This run uses the IHP SG13G2 PDK with a modified .lib file. The gates' delay, capacitance and power values were changed, so the results differ from those of the original IHP SG13G2. The other PDK files (.lef, .gds, wire RC) are unchanged.

==> config.mk <==
export PLATFORM = ihp-sg13g2
export DESIGN_NAME = radix4_booth_seq_fsm
export DESIGN_NICKNAME = d
export VERILOG_FILES = /design/src/rtl/radix4_booth_seq_fsm.sv
export SDC_FILE = /design/constraint.sdc
export NUM_CORES = 1
export LEC_CHECK = 0
export ABC_AREA = 1
export BUFFER_PORTS_ARGS = -buffer_cell sg13g2_buf_2
export CAP_MARGIN = 40
export CORE_AREA = 24 24 87 90
export CTS_CLUSTER_SIZE = 7
export DETAILED_ROUTE_END_ITERATION = 7
export DIE_AREA = 0 0 111 114
export HOLD_SLACK_MARGIN = 0.12
export LIB_FILES = /design/modified/sg13g2_stdcell_typ_1p20V_25C.lib
export PLACE_DENSITY = 0.31
export SYNTH_ARGS = -nofsm -noshare
export SYNTH_HDL_FRONTEND = slang
export SYNTH_SLANG_ARGS = --single-unit
==> constraint.sdc <==
create_clock -name clk -period 0.8 [get_ports clk]
set_input_delay 0.16 -clock clk [delete_from_list [all_inputs] [get_ports clk]]
set_output_delay 0.16 -clock clk [all_outputs]
set_load 0.02 [all_outputs]
==> src/rtl/radix4_booth_seq_fsm.sv <==
`default_nettype none
// ============================================================================
// Module   : radix4_booth_seq_fsm
// Purpose  : Control FSM for a sequential radix-4 Booth multiplier. It loads
//            operands, steps the data path one Booth iteration per enabled
//            cycle, holds the data-path iteration counter in reset while
//            inactive, and flags the result as valid once the data path's
//            counter reports its final iteration. The operand width is not
//            known here; the data path owns the iteration count.
// Ports    : clk          - rising-edge clock
//            rst          - asynchronous active-high reset (state -> IDLE)
//            en           - global enable; 0 freezes state, gates iterations
//            start        - request a new multiplication (sampled when en=1)
//            done_cntr    - data-path counter reached its final iteration
//            start_booth  - load operands into the data path this cycle
//            en_booth     - advance data path and counter by one iteration
//            rst_cntr_n   - active-low reset for the data-path counter
//            done         - result valid (level, held until the next start)
// Options  : RADIX4_BOOTH_FSM_SVA_EN - compiles in concurrent assertions
// Revision : 1.0 - initial release
// ============================================================================
module radix4_booth_seq_fsm (
    input  logic clk,
    input  logic rst,
    input  logic en,
    input  logic start,
    input  logic done_cntr,
    output logic start_booth,
    output logic en_booth,
    output logic rst_cntr_n,
    output logic done
);

    typedef enum logic [1:0] {
        IDLE = 2'd0,
        LOAD = 2'd1,
        RUN  = 2'd2,
        DONE = 2'd3
    } state_t;

    state_t r_state;
    state_t w_state_next;

    // State register; the asynchronous reset makes every output fall back
    // to its IDLE value without waiting for a clock edge.
    always_ff @(posedge clk or posedge rst) begin
        if (rst) begin
            r_state <= IDLE;
        end else begin
            r_state <= w_state_next;
        end
    end

    // Next-state and Moore output decode. Outputs that move the data path
    // are additionally gated by en so a stalled cycle performs no iteration.
    always_comb begin
        w_state_next = r_state;
        start_booth  = 1'b0;
        en_booth     = 1'b0;
        rst_cntr_n   = 1'b0;
        done         = 1'b0;

        case (r_state)
            IDLE: begin
                if (en && start) begin
                    w_state_next = LOAD;
                end
            end
            LOAD: begin
                // The load cycle also counts as the first iteration enable,
                // so the counter advances together with the operand load.
                start_booth = en;
                en_booth    = en;
                rst_cntr_n  = 1'b1;
                if (en) begin
                    w_state_next = RUN;
                end
            end
            RUN: begin
                en_booth   = en;
                rst_cntr_n = 1'b1;
                if (en && done_cntr) begin
                    w_state_next = DONE;
                end
            end
            DONE: begin
                done = 1'b1;
                if (en && start) begin
                    w_state_next = LOAD;
                end
            end
            default: begin
                w_state_next = IDLE;
            end
        endcase
    end

`ifdef RADIX4_BOOTH_FSM_SVA_EN
    a_done_no_iter : assert property (@(posedge clk) disable iff (rst)
        done |-> !en_booth);

    a_load_implies_iter : assert property (@(posedge clk) disable iff (rst)
        start_booth |-> en_booth);

    a_single_load : assert property (@(posedge clk) disable iff (rst)
        start_booth |=> !start_booth);

    a_done_after_cntr : assert property (@(posedge clk) disable iff (rst)
        $rose(done) |-> $past(r_state == RUN && en && done_cntr));

    a_state_legal : assert property (@(posedge clk) disable iff (rst)
        r_state inside {IDLE, LOAD, RUN, DONE});
`endif

endmodule
`default_nettype wire

==> ihp-sg13g2_excerpts/config.mk <==
# Some lines of ihp-sg13g2/config.mk
# A value set with ?= is a default, which the design's own settings replace.
export DONT_USE_CELLS += \
sg13g2_lgcp_1 \
sg13g2_sighold \
sg13g2_slgcp_1 \
sg13g2_dfrbp_2
export IO_PLACER_V ?= Metal2
export IO_PLACER_H ?= Metal3
export CORE_MARGIN ?= 17.5
export PLACE_DENSITY ?= 0.65
export MIN_ROUTING_LAYER    ?= Metal2
export MAX_ROUTING_LAYER    ?= Metal5
==> ihp-sg13g2_excerpts/tech.lef <==
# Some lines of ihp-sg13g2/lef/sg13g2_tech.lef
LAYER Metal1
  TYPE ROUTING ;
  DIRECTION HORIZONTAL ;
  PITCH 0.42 ;
  WIDTH 0.16 ;
END Metal1
LAYER Metal2
  TYPE ROUTING ;
  DIRECTION VERTICAL ;
  PITCH 0.48 ;
  WIDTH 0.20 ;
END Metal2
LAYER Metal3
  TYPE ROUTING ;
  DIRECTION HORIZONTAL ;
  PITCH 0.42 ;
  WIDTH 0.20 ;
END Metal3
LAYER Metal4
  TYPE ROUTING ;
  DIRECTION VERTICAL ;
  PITCH 0.48 ;
  WIDTH 0.20 ;
END Metal4
LAYER Metal5
  TYPE ROUTING ;
  DIRECTION HORIZONTAL ;
  PITCH 0.42 ;
  WIDTH 0.20 ;
END Metal5
# Some lines of ihp-sg13g2/lef/sg13g2_stdcell.lef
SITE CoreSite
  CLASS CORE ;
  SIZE 0.48 BY 3.78 ;
END CoreSite
==> ihp-sg13g2_excerpts/setRC.tcl <==
# Some lines of ihp-sg13g2/setRC.tcl
# Resistance in kohm and capacitance in pF, per um of wire. Final timing uses extracted values instead.
set_layer_rc -layer Metal2 -resistance 2.53519E-03 -capacitance 1.69121E-04
set_layer_rc -layer Metal3 -resistance 1.54329E-03 -capacitance 1.82832E-04
set_layer_rc -layer Metal4 -resistance 6.31424E-04 -capacitance 1.66454E-04
set_layer_rc -layer Metal5 -resistance 6.84051E-04 -capacitance 8.57431E-05
set_wire_rc -signal -resistance 2.07259E-03 -capacitance 1.73072E-04
set_wire_rc -clock -resistance 2.48603E-03 -capacitance 1.44812E-04
==> ihp-sg13g2_excerpts/modified/cells.lib <==
/* modified .lib (not the original values) */
/* An excerpt, not the whole library; the values are the modified ones that the flow read. Cells:
   for some kinds of gate, the type with the most instances after synthesis of run 1. It also covers
   part of the worst setup path after synthesis of run 1. Some of that path's arcs have their delay
   table, with only the index points near the path's slews and loads. The other tables are samples,
   cut to their first index points. Other cells, attributes and tables are omitted. */
/* /design/modified/sg13g2_stdcell_typ_1p20V_25C.lib (modified) */
library (sg13g2_stdcell_typ_1p20V_25C) {
  delay_model : table_lookup;
  capacitive_load_unit (1,pf);
  leakage_power_unit : "1pW";
  time_unit : "1ns";
  voltage_unit : "1V";
  input_threshold_pct_fall : 50;
  input_threshold_pct_rise : 50;
  nom_voltage : 1.2;
  output_threshold_pct_fall : 50;
  output_threshold_pct_rise : 50;
  slew_lower_threshold_pct_fall : 20;
  slew_lower_threshold_pct_rise : 20;
  slew_upper_threshold_pct_fall : 80;
  slew_upper_threshold_pct_rise : 80;
  power_lut_template (POWER_7x7ds1) {
    variable_1 : input_transition_time;
    variable_2 : total_output_net_capacitance;
  }
  lu_table_template (TIMING_DELAY_7x7ds1) {
    variable_1 : input_net_transition;
    variable_2 : total_output_net_capacitance;
  }
  power_lut_template (passive_POWER_7x1ds1) {
    variable_1 : input_transition_time;
  }
  cell (sg13g2_and2_1) {
    area : 9.072;
    cell_leakage_power : 357.786;
    pin (X) {
      direction : "output";
      function : "(A*B)";
      timing () {
        related_pin : "A";
        timing_sense : positive_unate;
        timing_type : combinational;
        cell_rise (TIMING_DELAY_7x7ds1) {
          index_1 ("0.0966, 0.174");
          index_2 ("0.001, 0.0234");
          values ( \
            "0.084699, 0.144691", \
            "0.102865, 0.163568" \
          );
        }
      }
    }
    pin (A) {
      direction : "input";
      capacitance : 0.00185607;
      rise_capacitance : 0.00185739;
      fall_capacitance : 0.00185474;
    }
    pin (B) {
      direction : "input";
      capacitance : 0.00185137;
      rise_capacitance : 0.00189033;
      fall_capacitance : 0.0018124;
    }
  }
  cell (sg13g2_dfrbpq_1) {
    area : 48.9888;
    cell_leakage_power : 1357.97;
    pin (Q) {
      direction : "output";
      function : "IQ";
      timing () {
        related_pin : "CLK";
        timing_sense : non_unate;
        timing_type : rising_edge;
        cell_rise (TIMING_DELAY_7x7ds1) {
          index_1 ("0.0186, 0.0966");
          index_2 ("0.001, 0.0234, 0.039");
          values ( \
            "0.121923, 0.172814, 0.2066", \
            "0.151229, 0.202568, 0.236445" \
          );
        }
      }
    }
    pin (CLK) {
      direction : "input";
      capacitance : 0.00218805;
      rise_capacitance : 0.00234579;
      fall_capacitance : 0.00200402;
      internal_power () {
        rise_power (passive_POWER_7x1ds1) {
          index_1 ("0.0186, 0.0966, 0.174");
          values ( \
            "0.00994212, 0.00959445, 0.00961821" \
          );
        }
      }
    }
    pin (D) {
      direction : "input";
      capacitance : 0.0011215;
      rise_capacitance : 0.00111353;
      fall_capacitance : 0.00112948;
    }
    pin (RESET_B) {
      direction : "input";
      capacitance : 0.00401846;
      rise_capacitance : 0.00402631;
      fall_capacitance : 0.00401192;
    }
    ff (IQ,IQN) {
      clear : "RESET_B'";
      clocked_on : "CLK";
      next_state : "D";
    }
  }
  cell (sg13g2_inv_1) {
    area : 5.4432;
    cell_leakage_power : 117.186;
    pin (Y) {
      direction : "output";
      function : "!(A)";
    }
    pin (A) {
      direction : "input";
      capacitance : 0.00203589;
      rise_capacitance : 0.00207263;
      fall_capacitance : 0.00199915;
    }
  }
  cell (sg13g2_inv_8) {
    area : 18.144;
    pin (Y) {
      direction : "output";
      function : "!(A)";
      timing () {
        related_pin : "A";
        timing_sense : negative_unate;
        timing_type : combinational;
        cell_fall (TIMING_DELAY_7x7ds1) {
          index_1 ("0.0186, 0.0966, 0.174");
          index_2 ("0.001, 0.1872");
          values ( \
            "0.0218338, 0.0990707", \
            "0.0425862, 0.161504", \
            "0.053046, 0.20801" \
          );
        }
      }
    }
    pin (A) {
      direction : "input";
      capacitance : 0.01594;
      rise_capacitance : 0.016225;
      fall_capacitance : 0.015655;
    }
  }
  cell (sg13g2_nand2_1) {
    area : 7.2576;
    cell_leakage_power : 101.557;
    pin (Y) {
      direction : "output";
      function : "!(A*B)";
    }
    pin (A) {
      direction : "input";
      capacitance : 0.00256848;
      rise_capacitance : 0.0026056;
      fall_capacitance : 0.00253136;
    }
    pin (B) {
      direction : "input";
      capacitance : 0.00265053;
      rise_capacitance : 0.00275547;
      fall_capacitance : 0.00254558;
    }
  }
  cell (sg13g2_nand2b_1) {
    area : 9.072;
    pin (Y) {
      direction : "output";
      function : "!(!A_N*B)";
      timing () {
        related_pin : "A_N";
        timing_sense : positive_unate;
        timing_type : combinational;
        cell_rise (TIMING_DELAY_7x7ds1) {
          index_1 ("0.0186, 0.0966");
          index_2 ("0.001, 0.0234, 0.039");
          values ( \
            "0.0541735, 0.122266, 0.167527", \
            "0.0888587, 0.157544, 0.203001" \
          );
        }
      }
    }
    pin (A_N) {
      direction : "input";
      capacitance : 0.00199554;
      rise_capacitance : 0.00202217;
      fall_capacitance : 0.00196891;
    }
    pin (B) {
      direction : "input";
      capacitance : 0.00269258;
      rise_capacitance : 0.0027979;
      fall_capacitance : 0.00258727;
    }
  }
  cell (sg13g2_nor2_1) {
    area : 7.2576;
    cell_leakage_power : 183.261;
    pin (Y) {
      direction : "output";
      function : "!(A+B)";
      internal_power () {
        related_pin : "B";
        rise_power (POWER_7x7ds1) {
          index_1 ("0.0186, 0.0966, 0.174");
          index_2 ("0.001, 0.0234");
          values ( \
            "0.00150292, 0.00178403", \
            "0.00144679, 0.0016136", \
            "0.00155047, 0.00159872" \
          );
        }
      }
    }
    pin (A) {
      direction : "input";
      capacitance : 0.00270621;
      rise_capacitance : 0.00268084;
      fall_capacitance : 0.00273157;
    }
    pin (B) {
      direction : "input";
      capacitance : 0.00259796;
      rise_capacitance : 0.00266357;
      fall_capacitance : 0.00253235;
    }
  }
  cell (sg13g2_nor2_2) {
    area : 10.8864;
    pin (Y) {
      direction : "output";
      function : "!(A+B)";
      timing () {
        related_pin : "B";
        timing_sense : negative_unate;
        timing_type : combinational;
        cell_rise (TIMING_DELAY_7x7ds1) {
          index_1 ("0.0186, 0.0966");
          index_2 ("0.001, 0.0234");
          values ( \
            "0.0260912, 0.0834264", \
            "0.0433313, 0.111923" \
          );
        }
      }
    }
    pin (A) {
      direction : "input";
      capacitance : 0.00516495;
      rise_capacitance : 0.00512426;
      fall_capacitance : 0.00520565;
    }
    pin (B) {
      direction : "input";
      capacitance : 0.00498784;
      rise_capacitance : 0.0051185;
      fall_capacitance : 0.00485718;
    }
  }
  cell (sg13g2_o21ai_1) {
    area : 9.072;
    cell_leakage_power : 214.022;
    pin (Y) {
      direction : "output";
      function : "!((A1+A2)*B1)";
      timing () {
        related_pin : "A1";
        timing_sense : negative_unate;
        timing_type : combinational;
        cell_rise (TIMING_DELAY_7x7ds1) {
          index_1 ("0.0186, 0.0966");
          index_2 ("0.001, 0.0234");
          values ( \
            "0.051468, 0.172193", \
            "0.0734182, 0.197145" \
          );
        }
      }
      internal_power () {
        related_pin : "B1";
        rise_power (POWER_7x7ds1) {
          index_1 ("0.0186, 0.0966");
          index_2 ("0.001, 0.0234, 0.039");
          values ( \
            "0.000949377, 0.00123727, 0.001233", \
            "0.000863401, 0.00110496, 0.00112681" \
          );
        }
      }
    }
    pin (A1) {
      direction : "input";
      capacitance : 0.00249495;
      rise_capacitance : 0.00256349;
      fall_capacitance : 0.0024264;
    }
    pin (A2) {
      direction : "input";
      capacitance : 0.00247204;
      rise_capacitance : 0.00261038;
      fall_capacitance : 0.00233371;
    }
    pin (B1) {
      direction : "input";
      capacitance : 0.00237513;
      rise_capacitance : 0.00244172;
      fall_capacitance : 0.00230853;
    }
  }
}
The following results are with the modified .lib, not the original.
; The excerpt's cells in the synthesized netlist of run 1
[synth_cell_usage]
columns = cell, count, total_area_um2
row1 = nor2_1, 3, 21.8
row2 = inv_1, 3, 16.3
row3 = dfrbpq_1, 2, 98.0
row4 = o21ai_1, 2, 18.1
row5 = nand2_1, 2, 14.5
row6 = inv_8, 1, 18.1
row7 = nor2_2, 1, 10.9
row8 = and2_1, 1, 9.1
row9 = nand2b_1, 1, 9.1
row10 = types not in the excerpt (4), 5, 45.4
row11 = total, 21, 261.3

; Cell delays on the worst setup path before layout of run 1
; OpenSTA, ideal clock, no wires.
[synth_path_start]
path_kind = register to output
launch_clk_at_ns = 0.0000
[synth_path_arcs]
columns = cell, arc, edges, input_slew_ns, load_cap_pF, cell_delay_ns
row1 = dfrbpq_1, CLK -> Q, rise -> rise, 0.0000, 0.0189, 0.1555
row2 = inv_8, A -> Y, rise -> fall, 0.0670, 0.0145, 0.0422
row3 = nor2_2, B -> Y, fall -> rise, 0.0273, 0.0073, 0.0444
row4 = nand2b_1, A_N -> Y, rise -> rise, 0.0416, 0.0246, 0.1362
row5 = and2_1, A -> X, rise -> rise, 0.1186, 0.0200, 0.1409
[synth_capture]
arrival_time_ns = 0.5193
required_ns = 0.6400
setup_slack_ns = 0.1207

The following results are with the modified .lib, not the original.
==> results of run 1 <==
[power breakdown]
part	switching, mW	internal, mW	total (mW)
Sequential	0.0336	0.187	0.221
Combinational	0.194	0.148	0.342
Clock	0.0304	0.0427	0.0734
Total	0.258	0.378	0.636
[worst register-to-register path, stage delays in order, from the launching register on]
cell,delay (ps)
dfrbpq_2,160
inv_8,40
nor2_2,50
nand2b_1,90
buf_1,90
buf_1,80
nand2_1,50
o21ai_1,30
[cells by family after synthesis]
group	synth area share [%]
AO/OA/AOI/OAI	6.944
flip-flops	37.50
buffers and inverters	15.97
AND/OR/NAND/NOR	39.58
[metal layers]
layer | vias to the layer above | GRT usage [%] | share of wire, % | routed length, µm
Metal5 | - | 0 | 0 | 0
Metal4 | 0 | 0 | 0 | 0
Metal3 | 0 | 1.677 | 52 | 363
Metal2 | 64 | 2.160 | 48 | 339
Metal1 | 89 | - | - | -
[per-stage QoR]
stage               hold slack, ps  cells  setup WS (ps)
floorplan                    254.3     21          120.7
global placement             293.5     29          82.94
detailed placement           287.9     29          87.25
CTS                          219.7     33         -55.38
global route                 224.5     34         -100.3
finish                       220.6     34         -42.59
[cells in the mapped netlist]
library cell  count  area share [%]
inv_1             3             6.3
nand2_2           1             4.2
inv_8             1             6.9
nand2b_1          1             3.5
dfrbpq_1          2              38
nor2_2            1             4.2
nor2b_1           2             6.9
inv_2             1             2.8
nor3_1            1             3.5
o21ai_1           2             6.9
and2_1            1             3.5
nand2_1           2             5.6
nor2_1            3             8.3
[layout make-up]
| type | instances | share of cell area, % |
|---|---|---|
| Timing Repair Buffer | 10 | 30.90 |
| Multi-Input combinational cell | 14 | 28.76 |
| Sequential cell | 2 | 23.61 |
| Inverter | 5 | 10.30 |
| Clock buffer | 3 | 6.438 |
[what timing repair did]
action | 4_1_cts | 5_1_grt
setup buffers | 1 | 1
setup endpoints to repair | 3 | 4
hold buffers | 0 | 0
cloned | 0 | 0
gates resized for setup | 4 | 1
[worst min-delay path by stage]
stage,from,to,slack (ps)
after detailed placement,r_state[1]$_DFFE_PP0P_,r_state[1]$_DFFE_PP0P_,290
after global placement,r_state[1]$_DFFE_PP0P_,r_state[1]$_DFFE_PP0P_,290
after CTS,rst,r_state[1]$_DFFE_PP0P_,220
after global routing,rst,r_state[1]$_DFFE_PP0P_,220
final,rst,r_state[1]$_DFFE_PP0P_,220
after floorplan,r_state[1]$_DFFE_PP0P_,r_state[1]$_DFFE_PP0P_,250
==> metrics.txt, run 1 <==
design area=about 420 µm²; Synth Cell Area=261.3 µm²; RSZ-0062 raised after global routing=true; total gr overflow=0; Lkg Pwr=between 200 and 300 nW; CTS tree=done; Chip Width=~110 µm; Slew @ Worst Pin=around 74 ps; WP data required=between 600 and 700 ps; status=finished, violations left; Crit path depth=5; GRT Overall Usage=0.9449%; Slowest Stage Delay on Critical Path=160 ps; max_slew headroom=between 90% and 100%; reg2reg path depth=7; reg2reg setup slack=~120 ps; yosys warns=1; Mapped Avg Cell Area=about 12 µm²; violated checks=setup timing; # diodes=0; Net Count, Synth=26; PortBufs=8; final hold violations=0; crit path DAT=680 ps; Reg-to-Reg Start=r_state[0]$_DFFE_PP0P_; total iterations of the first detailed-routing run=2; vias=about 150; crit path max-delay cell type=dfrbpq_2; Reg clk slew, reported paths=~30 ps; IO Count=9; FMAX=between 1 and 1.5 GHz; Core Footprint=between 0.003 and 0.004 mm²; first-pass GRT wire length=around 1100 µm; fraction of the yosys area taken by sequential cells=37.50%; die height=between 100 and 150 µm; Root Driver=buf_2; fin nets=41; Final period util=105.3%; kind of cell adding the most delay to the critical path=simple AND/OR/NAND/NOR gates; max reg flops=2; final setup vio count=1; final WL=between 700 and 800 µm; Tot Pwr=around 0.64 mW; TritonCTS buffer count=3; vias per inst=between 4 and 5; share of post-route cells with drive strength above 1=50.00%; pwr dens=between 1500 and 2000 mW/mm²; CTS sink cnt=2; multi-input combinational cell area=~120 µm²; Max VDD drop=between 3 and 4 mV; fin. max-slew vios=0; Setup CP Type=reg -> out; global placer's final weighted congestion=slightly below 0.5; dpl cell area=roughly 330 µm²; largest net degree at the start of global routing=5; setup_tns=-42.59 ps; Clock Path Buffers=2; #FFs+latches synth=2; Max-Cap Viols=0; Clk Latency, worst-skew pair=between 150 and 200 ps; hpwl dp=about 600 µm; initial antenna violation count=0; synthesis-to-layout area growth=61.81%; final core occ=between 10 and 15%; Worst Clk Skew=roughly 1.7 ps; row cnt=16; ANT nets after route=0; routed length per instance=slightly above 20 µm; # DRC=0; max-fanout violation count=0; worst min path class=in -> async; full die area=0.01265 mm²; crit-path max FO=4; Setup crit end kind=output port; CP endpoint=en_booth; Setup crit start=r_state[0]$_DFFE_PP0P_; Cell Chain, Critical Path=inv_8 -> nor2_2 -> nand2b_1 -> and2_1 -> buf_8; Setup crit start kind=register; final critical-path required period=about 840 ps; reg2reg end=r_state[1]$_DFFE_PP0P_; filler cell count=roughly 300; commonest cells after routing, fill and taps aside=buf_2, nor2_1, buf_8; H-tree Lvls=1; setup ws final=-42.59 ps; Top reg by flops=r_state; Reg area=99.79 µm²; gate count of the mapped netlist=21; DRT iter0 DRCs=7; CP Buf/Inv Count=2; Regs by FF count=r_state x2; Netlist cell types=13; n_taps=0; vias in the first global route=between 150 and 200; commonest non-fill, non-tap cell in the layout=buf_2; Initial Utilization=about 6.9%
Power figures use the tool's default switching activity.
==> inputs of run 2 (changes only) <==
--- a/config.mk
+++ b/config.mk
@@ -12,6 +12,7 @@
 export CTS_CLUSTER_SIZE = 7
 export DETAILED_ROUTE_END_ITERATION = 7
 export DIE_AREA = 0 0 111 114
+export GPL_ROUTABILITY_DRIVEN = 0
 export HOLD_SLACK_MARGIN = 0.12
 export LIB_FILES = /design/modified/sg13g2_stdcell_typ_1p20V_25C.lib
 export PLACE_DENSITY = 0.31
==> constraint.sdc (replaced) <==
create_clock -name clk -period 1 [get_ports clk]
set_input_delay 0.2 -clock clk [delete_from_list [all_inputs] [get_ports clk]]
set_output_delay 0.2 -clock clk [all_outputs]
set_load 0.02 [all_outputs]
The following results are with the modified .lib, not the original.
==> metrics.txt, run 2 (same netlist as run 1, synthesis figures left out) <==
first-pass GRT wire length=between 1000 and 1500 µm; vias in the first global route=around 180; final critical-path required period=slightly above 900 ps; dpl cell area=around 330 µm²; commonest cells after routing, fill and taps aside=buf_2, nor2_1, inv_1; WP data required=800 ps; pwr dens=between 1000 and 1500 mW/mm²; final hold slack=around 250 ps; Core Footprint=about 0.0038 mm²; crit path DAT=between 700 and 800 ps; total gr overflow=0; share of post-route cells with drive strength above 1=between 40% and 50%; Clock Path Buffers=2; max reg flops=2; FMAX=between 1 and 1.5 GHz; H-tree Lvls=1; Non-Filler Instances=32; RSZ-0062 raised after global routing=false; fin nets=39; setup_tns=0 ps; largest net degree at the start of global routing=5; CTS sink cnt=2; row cnt=16; routed length per instance=22.44 µm; design area=about 360 µm²; status=finished clean; DRT iter0 DRCs=11; full die area=0.01265 mm²; Chip Width=111 µm; vias per inst=approximately 4.6; fin. max-slew vios=0; Worst Clk Skew=around 0.6 ps; PortBufs=8; Max VDD drop=just over 2 mV; n_taps=0; crit-path max FO=4; CTS tree=done; hpwl dp=613.6 µm; final hold violations=0; Root Driver=buf_2; Final period util=92.01%; Setup crit start kind=register; filler cell count=308; Lkg Pwr=273.7 nW; die height=roughly 110 µm; Setup CP Type=reg -> out; TritonCTS buffer count=3; hold_buf cts=0; vias=146; synthesis-to-layout area growth=38.19%; Reg clk slew, reported paths=about 30 ps; GRT Overall Usage=under 10%; # DRC=0; Reg area=97.98 µm²; commonest non-fill, non-tap cell in the layout=buf_2; Initial Utilization=roughly 6.9%; final setup vio count=0; initial antenna violation count=0; max-fanout violation count=0; Max-Cap Viols=0; ANT nets after route=0; post-CTS setup buffers=0; CTS resizes=0; max_slew headroom=a little over nine tenths; # diodes=0; IO Count=9; worst min path class=in -> async; total iterations of the first detailed-routing run=2; Setup crit end kind=output port; Regs by FF count=r_state x2; final WL=~720 µm; Clk Latency, worst-skew pair=170 ps; Slew @ Worst Pin=between 70 and 80 ps; Top reg by flops=r_state; Placed Cells=29; multi-input combinational cell area=between 100 and 150 µm²
-- run 2: cell count changes in the layout (fill, tap and decap cells not counted) --
| cell | previous run | this run |
|---|---|---|
| buf_2 | 8 | 11 |
| buf_8 | 3 | 0 |
| buf_1 | 2 | 0 |
| dfrbpq_1 | 1 | 2 |
| dfrbpq_2 | 1 | 0 |
| inv_1 | 2 | 3 |
| inv_2 | 2 | 1 |
-- run 2: worst max-delay path: stages, from the launching register on --
cell and delay [ps]:
dfrbpq_1 170, inv_8 50, nor2_2 50, nand2b_1 90, and2_1 80, buf_2 120
-- run 2: stage by stage --
step           utilization, %  power (mW)  setup WS, ps
3_3_place_gp            8.779      0.3952         244.8
5_1_grt                 9.494      0.4992         4.027
6_report                9.494      0.4455         79.88
2_1_floorplan               -      0.3158         280.7
4_1_cts                 9.494      0.4565         60.14
3_5_place_dp            8.779      0.3918         244.4
-- run 2: path summary, 6_finish.rpt --
path,startpoint,to,slack [ps],cells after the start
setup / recovery,r_state[0]$_DFFE_PP0P_,en_booth,80,5
hold / removal,rst,r_state[1]$_DFFE_PP0P_,250,2
setup reg to reg,r_state[0]$_DFFE_PP0P_,r_state[1]$_DFFE_PP0P_,450,5
hold reg to reg,r_state[1]$_DFFE_PP0P_,r_state[1]$_DFFE_PP0P_,300,2
max in group asynchronous,rst,r_state[0]$_DFFE_PP0P_,730,2
min in group clk,start,r_state[1]$_DFFE_PP0P_,260,4
-- run 2: cell type report --
cell class	count	area share, %
clock buffers	3	7.538
multi-input cells	14	33.67
flip-flops and latches	2	27.14
inverters	5	11.56
repair buffers	8	20.10
-- run 2: per-layer routing --
layer | wire length [µm] | track usage [%]
Metal5 | 0 | 0
Metal2 | 367 | 2.970
Metal4 | 0 | 0
Metal3 | 350 | 1.478
-- run 2: where the power goes --
| part | switching [mW] | internal (mW) |
|---|---|---|
| logic | 0.139 | 0.0704 |
| clock network | 0.0269 | 0.0342 |
| registers | 0.0288 | 0.146 |
| total | 0.194 | 0.251 |
==> inputs of run 3 (changes only) <==
--- a/config.mk
+++ b/config.mk
@@ -6,16 +6,16 @@
 export NUM_CORES = 1
 export LEC_CHECK = 0
 export ABC_AREA = 1
-export BUFFER_PORTS_ARGS = -buffer_cell sg13g2_buf_2
 export CAP_MARGIN = 40
 export CORE_AREA = 24 24 87 90
 export CTS_CLUSTER_SIZE = 7
 export DETAILED_ROUTE_END_ITERATION = 7
 export DIE_AREA = 0 0 111 114
+export DONT_BUFFER_PORTS = 1
 export GPL_ROUTABILITY_DRIVEN = 0
 export HOLD_SLACK_MARGIN = 0.12
 export LIB_FILES = /design/modified/sg13g2_stdcell_typ_1p20V_25C.lib
-export PLACE_DENSITY = 0.31
+export PLACE_DENSITY = 0.3
 export SYNTH_ARGS = -nofsm -noshare
 export SYNTH_HDL_FRONTEND = slang
 export SYNTH_SLANG_ARGS = --single-unit
The following results are with the modified .lib, not the original.
==> metrics.txt, run 3 (same netlist as run 1, synthesis figures left out) <==
Setup crit start kind=register; row cnt=16; first-pass GRT wire length=about 1100 µm; final core occ=7.777%; total gr overflow=0; RSZ-0062 raised after global routing=false; Metal3 WL=344 µm; pre-CTS setup slack=approximately 270 ps; vias in the first global route=approximately 170; share of post-route cells with drive strength above 1=between 20% and 30%; Setup crit end kind=output port; setup ws final=105.0 ps; hold_buf cts=0; max-fanout violation count=0; final setup vio count=0; Chip Width=111 µm; DRT iter0 DRCs=22; pwr dens=1416 mW/mm²; largest net degree at the start of global routing=5; TritonCTS buffer count=3; reg2reg setup slack=~430 ps; max reg flops=2; Clk Latency, worst-skew pair=around 170 ps; Reg-to-Reg Start=r_state[0]$_DFFE_PP0P_; post-CTS setup buffers=0; Non-Filler Instances=25; commonest cells after routing, fill and taps aside=nor2_1, inv_1, buf_2; vias per inst=between 4 and 5; Clock Path Buffers=2; Root Driver=buf_2; final hold violations=0; final WL=approximately 680 µm; design area=approximately 300 µm²; # diodes=0; H-tree Lvls=1; Lkg Pwr=approximately 280 nW; Tot Pwr=between 0.4 and 0.5 mW; n_taps=0; Max-Cap Viols=0; # DRC=0; initial antenna violation count=0; reg2reg end=r_state[1]$_DFFE_PP0P_; max_slew headroom=92.82%; Reg clk slew, reported paths=about 30 ps; Slew @ Worst Pin=roughly 180 ps; synthesis-to-layout area growth=13.19%; final critical-path required period=about 900 ps; ANT nets after route=0; Initial Utilization=under 10%; crit path DAT=700 ps; Top reg by flops=r_state; PortBufs=0; full die area=0.01265 mm²; Final period util=89.50%; FMAX=~1.1 GHz; Max VDD drop=a little under 2 mV; reg2reg path depth=6; setup_tns=0 ps; CTS sink cnt=2; hpwl dp=between 500 and 600 µm; die height=approximately 110 µm; Regs by FF count=r_state x2; WP data required=~800 ps; final hold slack=between 150 and 200 ps; worst min path class=in -> async; Placed Cells=22; Worst Clk Skew=roughly 0.79 ps; total iterations of the first detailed-routing run=2; fin. max-slew vios=0; Core Footprint=0.003803 mm²; IO Count=9; wl on Metal2=331 µm; Setup CP Type=reg -> out; CTS resizes=0; fin nets=32; CTS tree=done; crit-path max FO=4; status=finished clean; Metal4 Routed Length=0 µm; routed length per instance=around 27 µm; dpl cell area=between 200 and 300 µm²; GRT Overall Usage=0.9449%; vias=115
## run 3: changes by cell type in the layout (fill, tap and decap cells not counted)
cell / change
buf_1: +1
buf_2: -8
## run 3: worst max path at each step
stage | start | to | slack [ps] | cells past startpoint
after floorplan | r_state[0]$_DFFE_PP0P_ | en_booth | 280 | 4
after global placement | r_state[0]$_DFFE_PP0P_ | rst_cntr_n | 260 | 4
after CTS | r_state[0]$_DFFE_PP0P_ | rst_cntr_n | 80 | 4
after detailed placement | r_state[0]$_DFFE_PP0P_ | rst_cntr_n | 270 | 4
final | r_state[0]$_DFFE_PP0P_ | rst_cntr_n | 100 | 4
after global routing | r_state[0]$_DFFE_PP0P_ | rst_cntr_n | 50 | 4
## run 3: worst max-delay path: stages, from the launching register on
cell and delay [ps]:
dfrbpq_1 170, inv_8 50, nor2_2 60, nand2b_1 90
buf_1 160
## run 3: area by class of cell
cell class,count,area [µm²]
fill,308,3507
sequential,2,97.98
inverter,5,41.73
multi-input combinational,14,121.6
timing repair buffer,1,7.258
clock buffer,3,27.22
## run 3: where the power goes
group / internal (mW) / switching, mW
sequential: 0.146 / 0.0283
combinational: 0.0509 / 0.131
clock: 0.0342 / 0.0275
total: 0.231 / 0.187
## run 3: layer usage
| layer | GRT usage, % | share of wire, % | vias up |
|---|---|---|---|
| Metal5 | 0 | 0 | - |
| Metal4 | 0 | 0 | 0 |
| Metal3 | 1.478 | 51 | 0 |
| Metal2 | 2.430 | 49 | 44 |
| Metal1 | - | - | 71 |
